$ cat config.mk
export PLATFORM = asap7
export DESIGN_NAME = pattern_match_ctrl_flat
export DESIGN_NICKNAME = d
export VERILOG_FILES = /design/src/rtl/pattern_match_ctrl_if.sv /design/src/rtl/pattern_match_ctrl.sv /design/src/flat_wrapper.sv
export SDC_FILE = /design/constraint.sdc
export NUM_CORES = 1
export LEC_CHECK = 0
export ABC_CLOCK_PERIOD_IN_PS = 780
export BUFFER_PORTS_ARGS = -buffer_cell BUFx4_ASAP7_75t_R
export CAP_MARGIN = 20
export CORE_ASPECT_RATIO = 0.7
export CORE_UTILIZATION = 55
export CORNER = WC
export DETAILED_ROUTE_END_ITERATION = 8
export GPL_ROUTABILITY_DRIVEN = 0
export PLACE_DENSITY = 0.81
export SLEW_MARGIN = 15
export SYNTH_ARGS = -nofsm -noshare
export SYNTH_HDL_FRONTEND = slang
export SYNTH_SLANG_ARGS = --single-unit
$ cat constraint.sdc
# times in ps, capacitances in fF
create_clock -name clock -period 780 [get_ports clock]
set_input_delay 78 -clock clock [delete_from_list [all_inputs] [get_ports clock]]
set_output_delay 78 -clock clock [all_outputs]
set_load 2 [all_outputs]
$ cat src/rtl/pattern_match_ctrl_if.sv
// Host-side bundle for the pattern match run controller: configuration
// handshake, run control, serial stream and result signals.
interface pattern_match_ctrl_if #(
    parameter int PAT_MAX = 8,
    parameter int CNT_W   = 8
);
    logic               cfg_valid;
    logic               cfg_ready;
    logic [PAT_MAX-1:0] cfg_pattern;
    logic [3:0]         cfg_len;
    logic [CNT_W-1:0]   cfg_target;
    logic               cfg_err;
    logic               start;
    logic               abort;
    logic               in;
    logic               in_valid;
    logic               busy;
    logic               match;
    logic [CNT_W-1:0]   match_count;
    logic               done;

    modport master (
        output cfg_valid, cfg_pattern, cfg_len, cfg_target,
        output start, abort, in, in_valid,
        input  cfg_ready, cfg_err, busy, match, match_count, done
    );

    modport slave (
        input  cfg_valid, cfg_pattern, cfg_len, cfg_target,
        input  start, abort, in, in_valid,
        output cfg_ready, cfg_err, busy, match, match_count, done
    );
endinterface

$ cat src/rtl/pattern_match_ctrl.sv
// Run controller for a programmable serial pattern detector: latches a
// pattern/target, scans the qualified bit stream and counts overlapping matches.
module pattern_match_ctrl #(
    parameter int PAT_MAX = 8,
    parameter int CNT_W   = 8
) (
    input  logic                 clock,
    input  logic                 reset,
    pattern_match_ctrl_if.slave  bus
);
    localparam int FILL_W = $clog2(PAT_MAX + 1);

    typedef enum logic [1:0] {
        S_IDLE,
        S_ARMED,
        S_RUN,
        S_DONE
    } state_e;

    state_e             state_q, state_d;
    logic [PAT_MAX-1:0] pat_q, pat_d;
    logic [3:0]         len_q, len_d;
    logic [CNT_W-1:0]   target_q, target_d;
    logic [PAT_MAX-1:0] hist_q, hist_d;
    logic [FILL_W-1:0]  fill_q, fill_d;
    logic [CNT_W-1:0]   count_q, count_d;
    logic               match_q, match_d;
    logic               cfg_err_q, cfg_err_d;

    logic [PAT_MAX-1:0] len_mask;
    logic [PAT_MAX-1:0] hist_new;
    logic [FILL_W-1:0]  fill_new;
    logic [CNT_W-1:0]   count_inc;
    logic               hit;
    logic               cfg_fire;
    logic               cfg_legal;

    // Only the low len_q bits of history and pattern take part in the compare.
    generate
        for (genvar gi = 0; gi < PAT_MAX; gi++) begin : g_mask
            assign len_mask[gi] = (int'(len_q) > gi);
        end
    endgenerate

    assign hist_new  = PAT_MAX'({hist_q, bus.in});
    assign fill_new  = (fill_q == FILL_W'(PAT_MAX)) ? fill_q : fill_q + FILL_W'(1);
    assign hit       = (((hist_new ^ pat_q) & len_mask) == '0) &&
                       (int'(fill_new) >= int'(len_q));
    assign count_inc = count_q + CNT_W'(1);

    assign cfg_fire  = bus.cfg_valid && (state_q != S_RUN);
    assign cfg_legal = (bus.cfg_len != 4'd0) && (int'(bus.cfg_len) <= PAT_MAX) &&
                       (bus.cfg_target != '0);

    always_comb begin
        state_d   = state_q;
        pat_d     = pat_q;
        len_d     = len_q;
        target_d  = target_q;
        hist_d    = hist_q;
        fill_d    = fill_q;
        count_d   = count_q;
        match_d   = 1'b0;
        cfg_err_d = 1'b0;

        // A configuration offer takes priority over start in ARMED/DONE.
        if (cfg_fire) begin
            if (cfg_legal) begin
                pat_d    = bus.cfg_pattern;
                len_d    = bus.cfg_len;
                target_d = bus.cfg_target;
                count_d  = '0;
                state_d  = S_ARMED;
            end else begin
                cfg_err_d = 1'b1;
            end
        end else begin
            case (state_q)
                S_ARMED, S_DONE: begin
                    if (bus.start) begin
                        hist_d  = '0;
                        fill_d  = '0;
                        count_d = '0;
                        state_d = S_RUN;
                    end
                end
                S_RUN: begin
                    if (bus.abort) begin
                        state_d = S_ARMED;
                    end else if (bus.in_valid) begin
                        hist_d = hist_new;
                        fill_d = fill_new;
                        if (hit) begin
                            match_d = 1'b1;
                            count_d = count_inc;
                            if (count_inc == target_q) begin
                                state_d = S_DONE;
                            end
                        end
                    end
                end
                default: begin
                    state_d = state_q;
                end
            endcase
        end
    end

    always_ff @(posedge clock) begin
        if (reset) begin
            state_q   <= S_IDLE;
            pat_q     <= '0;
            len_q     <= '0;
            target_q  <= '0;
            hist_q    <= '0;
            fill_q    <= '0;
            count_q   <= '0;
            match_q   <= 1'b0;
            cfg_err_q <= 1'b0;
        end else begin
            state_q   <= state_d;
            pat_q     <= pat_d;
            len_q     <= len_d;
            target_q  <= target_d;
            hist_q    <= hist_d;
            fill_q    <= fill_d;
            count_q   <= count_d;
            match_q   <= match_d;
            cfg_err_q <= cfg_err_d;
        end
    end

    assign bus.cfg_ready   = (state_q != S_RUN);
    assign bus.busy        = (state_q == S_RUN);
    assign bus.done        = (state_q == S_DONE);
    assign bus.match       = match_q;
    assign bus.match_count = count_q;
    assign bus.cfg_err     = cfg_err_q;
endmodule

$ cat src/flat_wrapper.sv
// flat-port wrapper written by rule: the top's interface ports become plain ports
module pattern_match_ctrl_flat 
#(
    parameter int PAT_MAX = 8,
    parameter int CNT_W   = 8
)
  (clock, reset, bus_cfg_valid, bus_cfg_pattern, bus_cfg_len, bus_cfg_target, bus_start, bus_abort, bus_in, bus_in_valid, bus_cfg_ready, bus_cfg_err, bus_busy, bus_match, bus_match_count, bus_done);
  pattern_match_ctrl_if #(.PAT_MAX(PAT_MAX), .CNT_W(CNT_W)) bus_i ();
  input  logic clock;
  input  logic reset;
  input wire logic [$bits(bus_i.cfg_valid)-1:0] bus_cfg_valid;
  input wire logic [$bits(bus_i.cfg_pattern)-1:0] bus_cfg_pattern;
  input wire logic [$bits(bus_i.cfg_len)-1:0] bus_cfg_len;
  input wire logic [$bits(bus_i.cfg_target)-1:0] bus_cfg_target;
  input wire logic [$bits(bus_i.start)-1:0] bus_start;
  input wire logic [$bits(bus_i.abort)-1:0] bus_abort;
  input wire logic [$bits(bus_i.in)-1:0] bus_in;
  input wire logic [$bits(bus_i.in_valid)-1:0] bus_in_valid;
  output wire logic [$bits(bus_i.cfg_ready)-1:0] bus_cfg_ready;
  output wire logic [$bits(bus_i.cfg_err)-1:0] bus_cfg_err;
  output wire logic [$bits(bus_i.busy)-1:0] bus_busy;
  output wire logic [$bits(bus_i.match)-1:0] bus_match;
  output wire logic [$bits(bus_i.match_count)-1:0] bus_match_count;
  output wire logic [$bits(bus_i.done)-1:0] bus_done;
  assign bus_i.cfg_valid = bus_cfg_valid;
  assign bus_i.cfg_pattern = bus_cfg_pattern;
  assign bus_i.cfg_len = bus_cfg_len;
  assign bus_i.cfg_target = bus_cfg_target;
  assign bus_i.start = bus_start;
  assign bus_i.abort = bus_abort;
  assign bus_i.in = bus_in;
  assign bus_i.in_valid = bus_in_valid;
  assign bus_cfg_ready = bus_i.cfg_ready;
  assign bus_cfg_err = bus_i.cfg_err;
  assign bus_busy = bus_i.busy;
  assign bus_match = bus_i.match;
  assign bus_match_count = bus_i.match_count;
  assign bus_done = bus_i.done;
  pattern_match_ctrl #(.PAT_MAX(PAT_MAX), .CNT_W(CNT_W)) u_core (.clock(clock), .reset(reset), .bus(bus_i));
endmodule
; ---- Word-level counts from Yosys, hierarchy flattened
; Index checks and enable logic that the tools add are counted.
[totals]
reg_bits = 43
wordCells = 84
[classes]
reduce_logical = 16
order_cmp = 10
muxes = 25
addsub = 2
eq_ne = 17
n_bitwise = 5
[op_table]
columns = cell, count
row1 = 8-bit 2-to-1 mux, 6
row2 = 4-bit by 3-bit > comparator with 1-bit output (second input constant), 4
row3 = 4-bit 2-to-1 mux, 4
row4 = 8-bit case mux with 2 select lines, 1
row5 = 2-bit 2-to-1 mux, 7
row6 = 7-bit 2-to-1 mux, 2
row7 = 7-bit case mux with 2 select lines, 1
row8 = 6-bit AND reduction, 2
row9 = 2-bit != test (second input constant), 5
row10 = 3-bit by 2-bit != test with 1-bit output (second input constant), 3
row11 = 8-bit by 1-bit adder with 8-bit output (second input constant), 1
row12 = 8-bit bitwise AND, 1
row13 = 8-bit equality test, 1
row14 = 4-bit by 1-bit > comparator with 1-bit output (second input constant), 2
row15 = 4-bit by 2-bit > comparator with 1-bit output (second input constant), 2
row16 = 8-bit zero test, 1
row17 = 4-bit by 2-bit != test with 1-bit output (second input constant), 2
row18 = 4-bit case mux with 2 select lines, 1
row19 = 8-bit nonzero test, 1
row20 = 8-bit XOR, 1
row21 = 5-bit AND reduction, 1
row22 = 5-bit OR reduction, 1
row23 = 4-bit by 1-bit adder with 4-bit output (second input constant), 1
row24 = 2-bit equality test (second input constant), 2
row25 = other kinds (15), 22

; ---- Longest topological paths before layout
; Gate-level depths: netlist (run 1).
[logic_depth]
word_depth = 9
mapped_depth = 9
mapped_depth_nobuf = 7

; ---- Worst setup path after synthesis (run 1)
; Ideal clock, no wire load.
[synth_timing]
path_kind = register to register
from = register u_core.len_q[2]
to = register u_core.count_q[4], in the netlist u_core.bus.match_count[4]
t_arrival_ps = 417.0
synth_period_minus_slack_ps = 444.5
path_buffers = 1
slack_ps = 335.5
stages_incl_launch_ff = 9
setup_time_ps = 27.5
cell_sequence = DFFHQNx1 -> BUFx6f -> AND2x4 -> AND3x1 -> OA222x2 -> AND5x2 -> AND2x4 -> AND4x1 -> OR3x2
[synth_between]
elab_chain_cells = 6
elab_cells_between_ends = 14
classes_between = 9 x order compare / 1 x eq/ne / 1 x bitwise / 3 x reduce/logical
[synth_rtl]
columns = item, line
row1 = from (decl), pattern_match_ctrl.sv:22  ; logic [3:0] len_q, len_d;
row2 = from (signal assigned), pattern_match_ctrl.sv:123  ; len_q <= len_d;
row3 = "4-bit by 1-bit > comparator with 1-bit output, or another cell as far along", pattern_match_ctrl.sv:41  ; assign len_mask[gi] = (int'(len_q) > gi);
row4 = 8-bit bitwise AND, pattern_match_ctrl.sv:47  ; assign hit = (((hist_new ^ pat_q) & len_mask) == '0) &&
row5 = 8-bit zero test, pattern_match_ctrl.sv:47
row6 = 1-bit logical AND *, pattern_match_ctrl.sv:47
row7 = 3-bit by 1-bit != test with 1-bit output (no line) *, --
row8 = 6-bit AND reduction (no line) *, --
row9 = to (signal assigned), pattern_match_ctrl.sv:127  ; count_q <= count_d;
row10 = to (decl), pattern_match_ctrl.sv:26  ; logic [CNT_W-1:0] count_q, count_d;
; Mark *: on every way between the ends. The rest lies on a longest branch, timed or not.
; A chain may end at the register's enable or synchronous reset.

; ---- Worst setup path after layout (run 1)
[layout_timing]
from = register u_core.state_q[1]
to = register u_core.pat_q[4]
[layout_between]
elab_chain_cells = 3
[layout_rtl]
columns = item, line
row1 = from (decl), pattern_match_ctrl.sv:20  ; state_e state_q, state_d;
row2 = from (signal assigned), pattern_match_ctrl.sv:121  ; state_q <= state_d;
row3 = 2-bit != test, pattern_match_ctrl.sv:51  ; assign cfg_fire = bus.cfg_valid && (state_q != S_RUN);
row4 = 1-bit logical AND, pattern_match_ctrl.sv:51
row5 = 2-bit AND reduction (no line), --
row6 = to (signal assigned), pattern_match_ctrl.sv:122  ; pat_q <= pat_d;
row7 = to (decl), pattern_match_ctrl.sv:21  ; logic [PAT_MAX-1:0] pat_q, pat_d;
; No other way between the ends.

==> results of run 1 <==
## critical path, cell delays in order (launching register included)
cell,delay (ps)
DFFHQNx1_ASAP7_75t_R,108
INVx1_ASAP7_75t_R,41
NAND2x2_ASAP7_75t_R,45
INVx2_ASAP7_75t_R,21
OR3x1_ASAP7_75t_R,85
BUFx2_ASAP7_75t_R,111
NAND2x1_ASAP7_75t_R,39
OA211x2_ASAP7_75t_R,45
## layer usage
metal  vias up  track usage  share of wire
M7           -            0              0
M6           0            0              0
M5           0       0.0203          0.029
M4          26       0.0285           0.10
M3         159        0.132           0.41
M2        1347        0.211           0.45
M1        1004            -              -
## worst max path at each step
stage,start,endpoint,depth (start not counted)
floorplan,u_core.len_q[2]$_SDFFE_PP0P_,u_core.bus.match_count[4]$_SDFFE_PP0P_,8
global placement,bus_cfg_len[2],u_core.pat_q[6]$_SDFFE_PP0P_,9
detailed placement,bus_cfg_len[2],u_core.pat_q[4]$_SDFFE_PP0P_,9
CTS,u_core.state_q[1]$_SDFFE_PP0P_,u_core.pat_q[4]$_SDFFE_PP0P_,7
global route,u_core.state_q[1]$_SDFFE_PP0P_,u_core.pat_q[4]$_SDFFE_PP0P_,7
finish,u_core.state_q[1]$_SDFFE_PP0P_,u_core.pat_q[4]$_SDFFE_PP0P_,7
## layout by cell type, fill, tap and decap left out, types with 6 or more instances in the layout
cell type and count:
AND3x1_ASAP7_75t_R 11, AND4x1_ASAP7_75t_R 7, AO21x1_ASAP7_75t_R 11, BUFx2_ASAP7_75t_R 6, BUFx4_ASAP7_75t_R 39, DFFHQNx1_ASAP7_75t_R 43
INVx1_ASAP7_75t_R 24, NAND2x1_ASAP7_75t_R 28, NOR2x1_ASAP7_75t_R 11, OA211x2_ASAP7_75t_R 25, OA21x2_ASAP7_75t_R 9, OAI21x1_ASAP7_75t_R 7
OAI22x1_ASAP7_75t_R 8, OR3x1_ASAP7_75t_R 11, XNOR2x2_ASAP7_75t_R 14
## report_power, final
| part | total (mW) | switching [mW] | internal [mW] |
|---|---|---|---|
| clock network | 0.0325 | 0.0168 | 0.0157 |
| registers | 0.0612 | 0.00485 | 0.0563 |
| logic | 0.0322 | 0.0137 | 0.0180 |
| total | 0.126 | 0.0354 | 0.0900 |
## final cells by class
type / instances / area, sq um
Clock buffer: 6 / 0.802
Clock inverter: 1 / 0.0729
Fill cell: 337 / 25.4
Inverter: 27 / 1.22
Multi-Input combinational cell: 183 / 20.8
Sequential cell: 43 / 12.5
Tap cell: 50 / 1.46
Timing Repair Buffer: 40 / 4.05
## flip-flops by register name (all words and copies together), names as in the netlist
| name | count |
|---|---|
| u_core.bus.cfg_err | 1 |
| u_core.bus.match_count | 8 |
| u_core.bus.match | 1 |
| u_core.target_q | 8 |
| u_core.fill_q | 4 |
| u_core.hist_q | 7 |
| u_core.len_q | 4 |
| u_core.pat_q | 8 |
| u_core.state_q | 2 |
## metrics by stage
step / hold slack [ps] / cells
global route: 9.96 / 350
global placement: 84.0 / 343
detailed placement: 84.1 / 343
CTS: 14.3 / 350
floorplan: 72.9 / 294
finish: 15.6 / 350
## cell families (layout without fill, tap and decap cells)
family                    count (synthesis)  after routing  share of synthesized area
and+or+nand+nor                          86             86                      0.216
buffers and inverters                    68             74                      0.118
xor gates and xnor gates                 20             20                     0.0856
AOI/OAI and AO/OA                        77             77                      0.248
DFF                                      43             43                      0.332
==> run summary, run 1 <==
Power spread over the standard cell area amounts to 3080 nW/um^2. The arrival time at the worst endpoint was 584 ps. The kind of end point of the critical path is a register.

The largest total area in the synthesized netlist belongs to DFFHQNx1_ASAP7_75t_R. STA puts the critical path data required time at 840 ps. The slack of the worst reg-to-reg path is 256 ps. The clock latency at the later pin of the worst-skew pair is 82 ps, and the share of the clock period used by the worst path is 0.672.

The share of layout cells above drive strength 1 came out at 0.413. The longest clock path from root to sink contains 2 buffers. In this run the most critical hold path is launched from reset. The total of max-cap violations was 0. Buffers placed on the I/O ports in this run total 39. The run gives 327 as the final-stage net count. The sequential share of the synthesized area is 0.332, and the cell area after layout is 40.9 sq um.

TritonCTS built the clock tree. The tools report the overall track demand over capacity in global routing as 0.0798. The design draws 126 uW.

The tools report the number of diodes as 0. The worst hold path terminates at u_core.fill_q[1]$_SDFFE_PP0P_. After layout, the minimum clock period comes to 524 ps. The number of setup buffers added after CTS is 0. The run finished with clean final reports. For the final count of hold timing violations, the log shows 0. Clock-pin slew was measured on the worst setup and hold paths at 63 ps. Setup repair after global routing left no endpoint under its margin.

Starting utilization of the core area: 0.570. The element type at the critical path start is a register. The post-synthesis net count was 321.

The tools report the estimated wirelength of the detail-placed design as 505 um. The detailed router finished its first iteration with 83 violations. The final number of max-transition violations came out at 0. The register bit count reported by yosys is 43. Leading register cell type out of synthesis: DFFHQNx1_ASAP7_75t_R. By area the synthesized netlist is led by DFFHQNx1_ASAP7_75t_R 33%, OA211x2_ASAP7_75t_R 7.7%, NAND2x1_ASAP7_75t_R 6.5%, BUFx2_ASAP7_75t_R 6.0%, XNOR2x2_ASAP7_75t_R 5.9%.

Fraction of registers with async set or reset after synthesis: 0. The run gives 0 as the total congestion overflow after global routing. The post-detailed-route via-to-cell ratio is 7.25, and the growth of design area from synthesis to finish is 8.30%. The floorplan step set the die height to 8.94 um. After detailed routing, the wire length on M2 is 295 um. The number of cells on the worst reg-to-reg path is 7.

The boundary pin count was 40; the number of failing setup endpoints in the final timing report was 0. The routed design has 655 um of wire. After technology mapping, the gate count stands at 294.

The most used standard cell by instance count after synthesis was DFFHQNx1_ASAP7_75t_R. The max-slew headroom at the worst pin came out at 0.329. After detailed placement, the total cell area comes to 40.1 sq um. At the placement stage, the worst setup path has a slack of 204 ps. The synthesized netlist contains 39 unique library cells.

The logs give 2536 for the count of vias placed by the detailed router and 106 sq um for the area enclosed by the die boundary. The post-cts sizing count was 0. Critical path start-end classification: register to register. Average size of a mapped cell: 0.129 sq um. The tools report the global-route wire length before repair as 1080 um. The H-tree depth is 2. Clock root buffer: BUFx2_ASAP7_75t_R. The share of the synthesized area in the top cell type came out at 0.332. For the number of warnings printed during yosys synthesis, the log shows 1. The number of nets with antenna violations after detailed routing is 0, and the clock skew after layout is 8.55 ps.

The run gives 4 as the number of search-and-repair iterations in the first detailed-routing pass. After detailed routing, the average wire length per cell comes to 1.87 um. The tightest min-delay check is of the input port to register type. VDD sags by at most 1.09 mV. The core footprint is 66.3 sq um.

In this run the critical register-to-register path is captured at u_core.pat_q[4]$_SDFFE_PP0P_. The highest fanout seen on the critical path came out at 32. The leakage power was 529 nW. In this run the horizontal extent of the chip is 11.9 um. After synthesis the cells add up to 37.8 sq um. For the pin with the worst max-slew slack, the measured transition is 215 ps. Across all setup checks in the final design, the least slack found is 256 ps. The number of clock buffers added by TritonCTS is 5.

Counting instances, the worst hold path has a depth of 2. The tree built by TritonCTS fans out to 43 sinks. For the hold buffer count at cts, the log shows 0. Timing would allow up to 1.91 GHz.

Count of unresolved DRC violations after routing: 0. Entering global routing, the biggest net connects 33 pins. For the M4 routed wirelength, the log shows 68 um. The via count of the first global-routing pass is 2310. The floorplan has 25 rows. The commonest cells after synthesis are 43 x DFFHQNx1_ASAP7_75t_R, 31 x BUFx2_ASAP7_75t_R, 28 x NAND2x1_ASAP7_75t_R.

The final design utilization was 0.617; the total M3 wirelength after detailed routing was 271 um. Total negative setup slack: 0 ps. In this run the critical register-to-register path is launched from u_core.state_q[1]$_SDFFE_PP0P_.
Note: power is estimated with default switching activity, not from simulation.
==> inputs of run 2 (changes only) <==
--- a/config.mk
+++ b/config.mk
@@ -5,15 +5,15 @@
 export SDC_FILE = /design/constraint.sdc
 export NUM_CORES = 1
 export LEC_CHECK = 0
-export ABC_CLOCK_PERIOD_IN_PS = 780
+export ABC_CLOCK_PERIOD_IN_PS = 460
 export BUFFER_PORTS_ARGS = -buffer_cell BUFx4_ASAP7_75t_R
 export CAP_MARGIN = 20
 export CORE_ASPECT_RATIO = 0.7
-export CORE_UTILIZATION = 55
+export CORE_UTILIZATION = 52
 export CORNER = WC
 export DETAILED_ROUTE_END_ITERATION = 8
 export GPL_ROUTABILITY_DRIVEN = 0
-export PLACE_DENSITY = 0.81
+export PLACE_DENSITY = 0.8
 export SLEW_MARGIN = 15
 export SYNTH_ARGS = -nofsm -noshare
 export SYNTH_HDL_FRONTEND = slang
==> constraint.sdc (replaced) <==
# times in ps, capacitances in fF
create_clock -name clock -period 460 [get_ports clock]
set_input_delay 46 -clock clock [delete_from_list [all_inputs] [get_ports clock]]
set_output_delay 46 -clock clock [all_outputs]
set_load 2 [all_outputs]
==> run 2 against run 1 <==
The flow now finishes with violations (negative setup slack). Clock skew up 1.7 ps. Power up 77%. Highest routed layer unchanged. Global-route usage down 0.23 points. Sequential share of layout area fell by 2.0 points. Non-clock buffer count is 33 higher. Largest cell class unchanged.
==> run summary, run 2 (synthesis results as in run 1) <==
The core footprint came out at 71.3 sq um (+7.4%). Leaving out fill and tap cells, the most frequent cell in the layout is DFFHQNx1_ASAP7_75t_R. The minimum clock period after layout is 467 ps (-56.9 ps), and the clock latency at the later pin of the worst-skew pair is 84 ps (+2 ps). For the sum of routed wire length over all layers, the log shows 701 um (+7.0%). The cell area power density came out at 5080 nW/um^2 (+65%). The cell sitting at the root of the clock tree is a BUFx2_ASAP7_75t_R. The total internal power is 160 uW (+78%). The tools report the launch instance of the worst min-delay path as reset. The area of placed instances came out at 41.9 sq um (+4.6%). The total CTS buffers was 5 (unchanged); the required time of the worst setup path was 522 ps (-319 ps).

The run gives 0.210 (about the same) as the M2 global-route usage. The switching fraction of total power works out to 0.277 (-0.00394). The number of violations reported at the end of detailed-routing iteration 0 is 71 (-14%), and the share of the clock period used by the worst path is 1.02 (+0.344). The run gives 361 (+10%) as the final-stage net count.

The run gives 43.8 sq um (+7.0%) as the cell area after layout. The final design utilization came out at 0.615 (-0.00236). Beginning of the worst register-to-register path: u_core.len_q[3]$_SDFFE_PP0P_.

The routed wirelength normalized by instance count was 1.81 um (-3.2%); the slew at the pin closest to its max-slew limit was 134 ps (-80.9 ps). The final reports fail on negative setup slack. The run gives 0.128 (-0.00459) as the global-route track usage on M3. The fraction of power consumed by combinational cells was 0.282 (+0.027).

The final number of max-transition violations is 0 (unchanged). The kind of end point of the critical path is a register. The number of stages on the worst hold path is 3 (+1), and the share of layout cells above drive strength 1 is 0.478 (+0.0643). The most used routing layer is M2.

The starting utilization of the core area is 0.530 (-0.0394). The max-slew headroom at the worst pin came out at 0.582 (+0.253). Setup repair after global routing could not meet its margin everywhere.

The via count of the first global-routing pass came out at 2482 (+7.4%). The number of failing setup endpoints in the final timing report was 4 (+4). The final critical-path setup slack was -7.16 ps (-263 ps).

Boundary pin count: 40 (unchanged). The run finished, with violations left. The run gives 4 (unchanged) as the number of search-and-repair iterations in the first detailed-routing pass. For the global-route wire length before repair, the log shows 1140 um (+5.1%). The total power is 222 uW (+77%). The worst register-to-register path ends at u_core.bus.match_count[7]$_SDFFE_PP0P_.

The path class of the lowest-slack min-delay path was input port to register. The logs give 368 (+7.3%) for the total instance count after detailed placement and 0.265 (+0.007) for the power share of the clock group. The run gives 585 nW (+11%) as the leakage power. The timing-limited maximum frequency was 2.14 GHz (+12%). Relative to the synthesized area, the layout overhead comes to 15.9%. The number of clock sinks seen by CTS came out at 43 (unchanged). The H-tree depth is 2 (unchanged), and the total of max-cap violations is 0 (unchanged). The count of filler cells inserted in the layout is 380 (+13%). The slack of the worst reg-to-reg path was -7 ps (-263 ps); the count of port buffers added during placement was 39 (unchanged). The post-detailed-route via-to-cell ratio was 6.95 (-4.1%). For the count of vias placed by the detailed router, the log shows 2689 (+6.0%). The cell depth of the worst flop-to-flop path is 7 (unchanged).

The total congestion overflow after global routing was 0 (unchanged); the maximum clock path buffer count was 2 (unchanged). Sequential cell fraction of total power: 0.453 (-0.033). The element type at the critical path start was a register.

The estimated wirelength of the detail-placed design is 540 um (+7.0%), and the number of nets with antenna violations after detailed routing is 0 (unchanged). The library cells used most frequently in the layout, excluding fill and tap cells, are 43 x DFFHQNx1_ASAP7_75t_R, 39 x BUFx4_ASAP7_75t_R, 33 x BUFx2_ASAP7_75t_R. M4 usage in global routing: 0.0268 (-0.00165). The logs give 2.30 mV (+110%) for the worst-case vdd ir drop and 0.0775 (-0.00229) for the overall track demand over capacity in global routing. The highest fanout seen on the critical path works out to 6 (-81%). The logs give 111 sq um (+4.6%) for the area enclosed by the die boundary and 387 (+11%) for the final standard cell count with taps included and fillers excluded. By startpoint and endpoint, the worst setup path is classified as register to register. The switching power is 61.7 uW (+74%), and the post-CTS clock slew at the launch and capture registers of the worst setup and hold paths is 67 ps (+4 ps).

The tools report the count of unresolved DRC violations after routing as 0 (unchanged). The arrival time at the worst endpoint was 529 ps (-55 ps); the final count of hold timing violations was 0 (unchanged). For the number of diodes, the log shows 0 (unchanged). TritonCTS built the clock tree.

The vertical die dimension is 9.13 um (+2.2%). The die boundary width was 12.2 um (+2.4%); the placement row count was 26 (+4.0%). Capture endpoint of the worst hold path: u_core.fill_q[1]$_SDFFE_PP0P_. The run gives 33 (unchanged) as the maximum number of pins on one net before global-route repair.

The clock skew after layout came out at 10.3 ps (+1.73 ps).
==> run 2: power by group through the flow <==
stage	Combinational, mW	Clock, mW	Sequential, mW
after global routing	0.0656	0.0612	0.101
after floorplan	0.0523	0	0.103
after CTS	0.0621	0.0589	0.101
final	0.0628	0.0589	0.101
after global placement	0.0594	0	0.105
after detailed placement	0.0600	0	0.105
==> run 2: worst max path at each step <==
stage / startpoint / to / slack, ps / depth (start not counted)
4_1_cts: u_core.len_q[3]$_SDFFE_PP0P_ / u_core.bus.match_count[7]$_SDFFE_PP0P_ / 2 / 7
3_3_place_gp: u_core.len_q[2]$_SDFFE_PP0P_ / u_core.bus.match_count[0]$_SDFFE_PP0P_ / 9 / 8
3_5_place_dp: u_core.len_q[2]$_SDFFE_PP0P_ / u_core.bus.match_count[0]$_SDFFE_PP0P_ / 1 / 8
2_1_floorplan: u_core.len_q[2]$_SDFFE_PP0P_ / u_core.bus.match_count[4]$_SDFFE_PP0P_ / 15 / 8
6_report: u_core.len_q[3]$_SDFFE_PP0P_ / u_core.bus.match_count[7]$_SDFFE_PP0P_ / -7 / 7
5_1_grt: u_core.len_q[2]$_SDFFE_PP0P_ / u_core.bus.match_count[0]$_SDFFE_PP0P_ / -18 / 8
==> run 2: timing repair <==
action	in CTS	in global routing
hold endpoints to repair	2	1
endpoints found under the setup margin	4	10
hold buffers	2	1
resized for setup	1	2
pin swaps	4	3
cloned	1	0
setup buffers	6	1
==> run 2: metrics by stage <==
stage | worst slack [ps] | TNS [ps] | hold slack [ps]
floorplan | 15.5 | 0 | 40.9
global placement | 9.18 | 0 | 82.0
detailed placement | 1.40 | 0 | 83.8
CTS | 1.52 | 0 | 1.33
global route | -17.8 | -104 | 4.38
finish | -7.16 | -13.1 | 9.61
==> run 2: final cells by class <==
cell class / instances / area [sq um] / area share
multi-input combinational: 184 / 20.9 / 0.477
sequential: 43 / 12.5 / 0.286
inverter: 27 / 1.22 / 0.0280
clock buffer: 8 / 0.977 / 0.0223
timing repair buffer: 73 / 6.66 / 0.152
tap: 52 / 1.52 / 0.0346
==> run 2: routing by layer <==
metal  part of all wire  wire length [um]  vias up
M5                0.023                16        0
M3                 0.41               289      179
M1                    -                 -     1073
M6                    0                 0        0
M7                    0                 0        -
M2                 0.45               316     1415
M4                 0.11                79       22
==> run 2: critical path, cell delays in order (launching register included) <==
cell and delay, ps:
DFFHQNx1_ASAP7_75t_R 116, AND2x4_ASAP7_75t_R 44, AND3x1_ASAP7_75t_R 36, OA222x2_ASAP7_75t_R 53, AND5x2_ASAP7_75t_R 73, AND2x2_ASAP7_75t_R 47
AND4x1_ASAP7_75t_R 48, AO21x2_ASAP7_75t_R 26
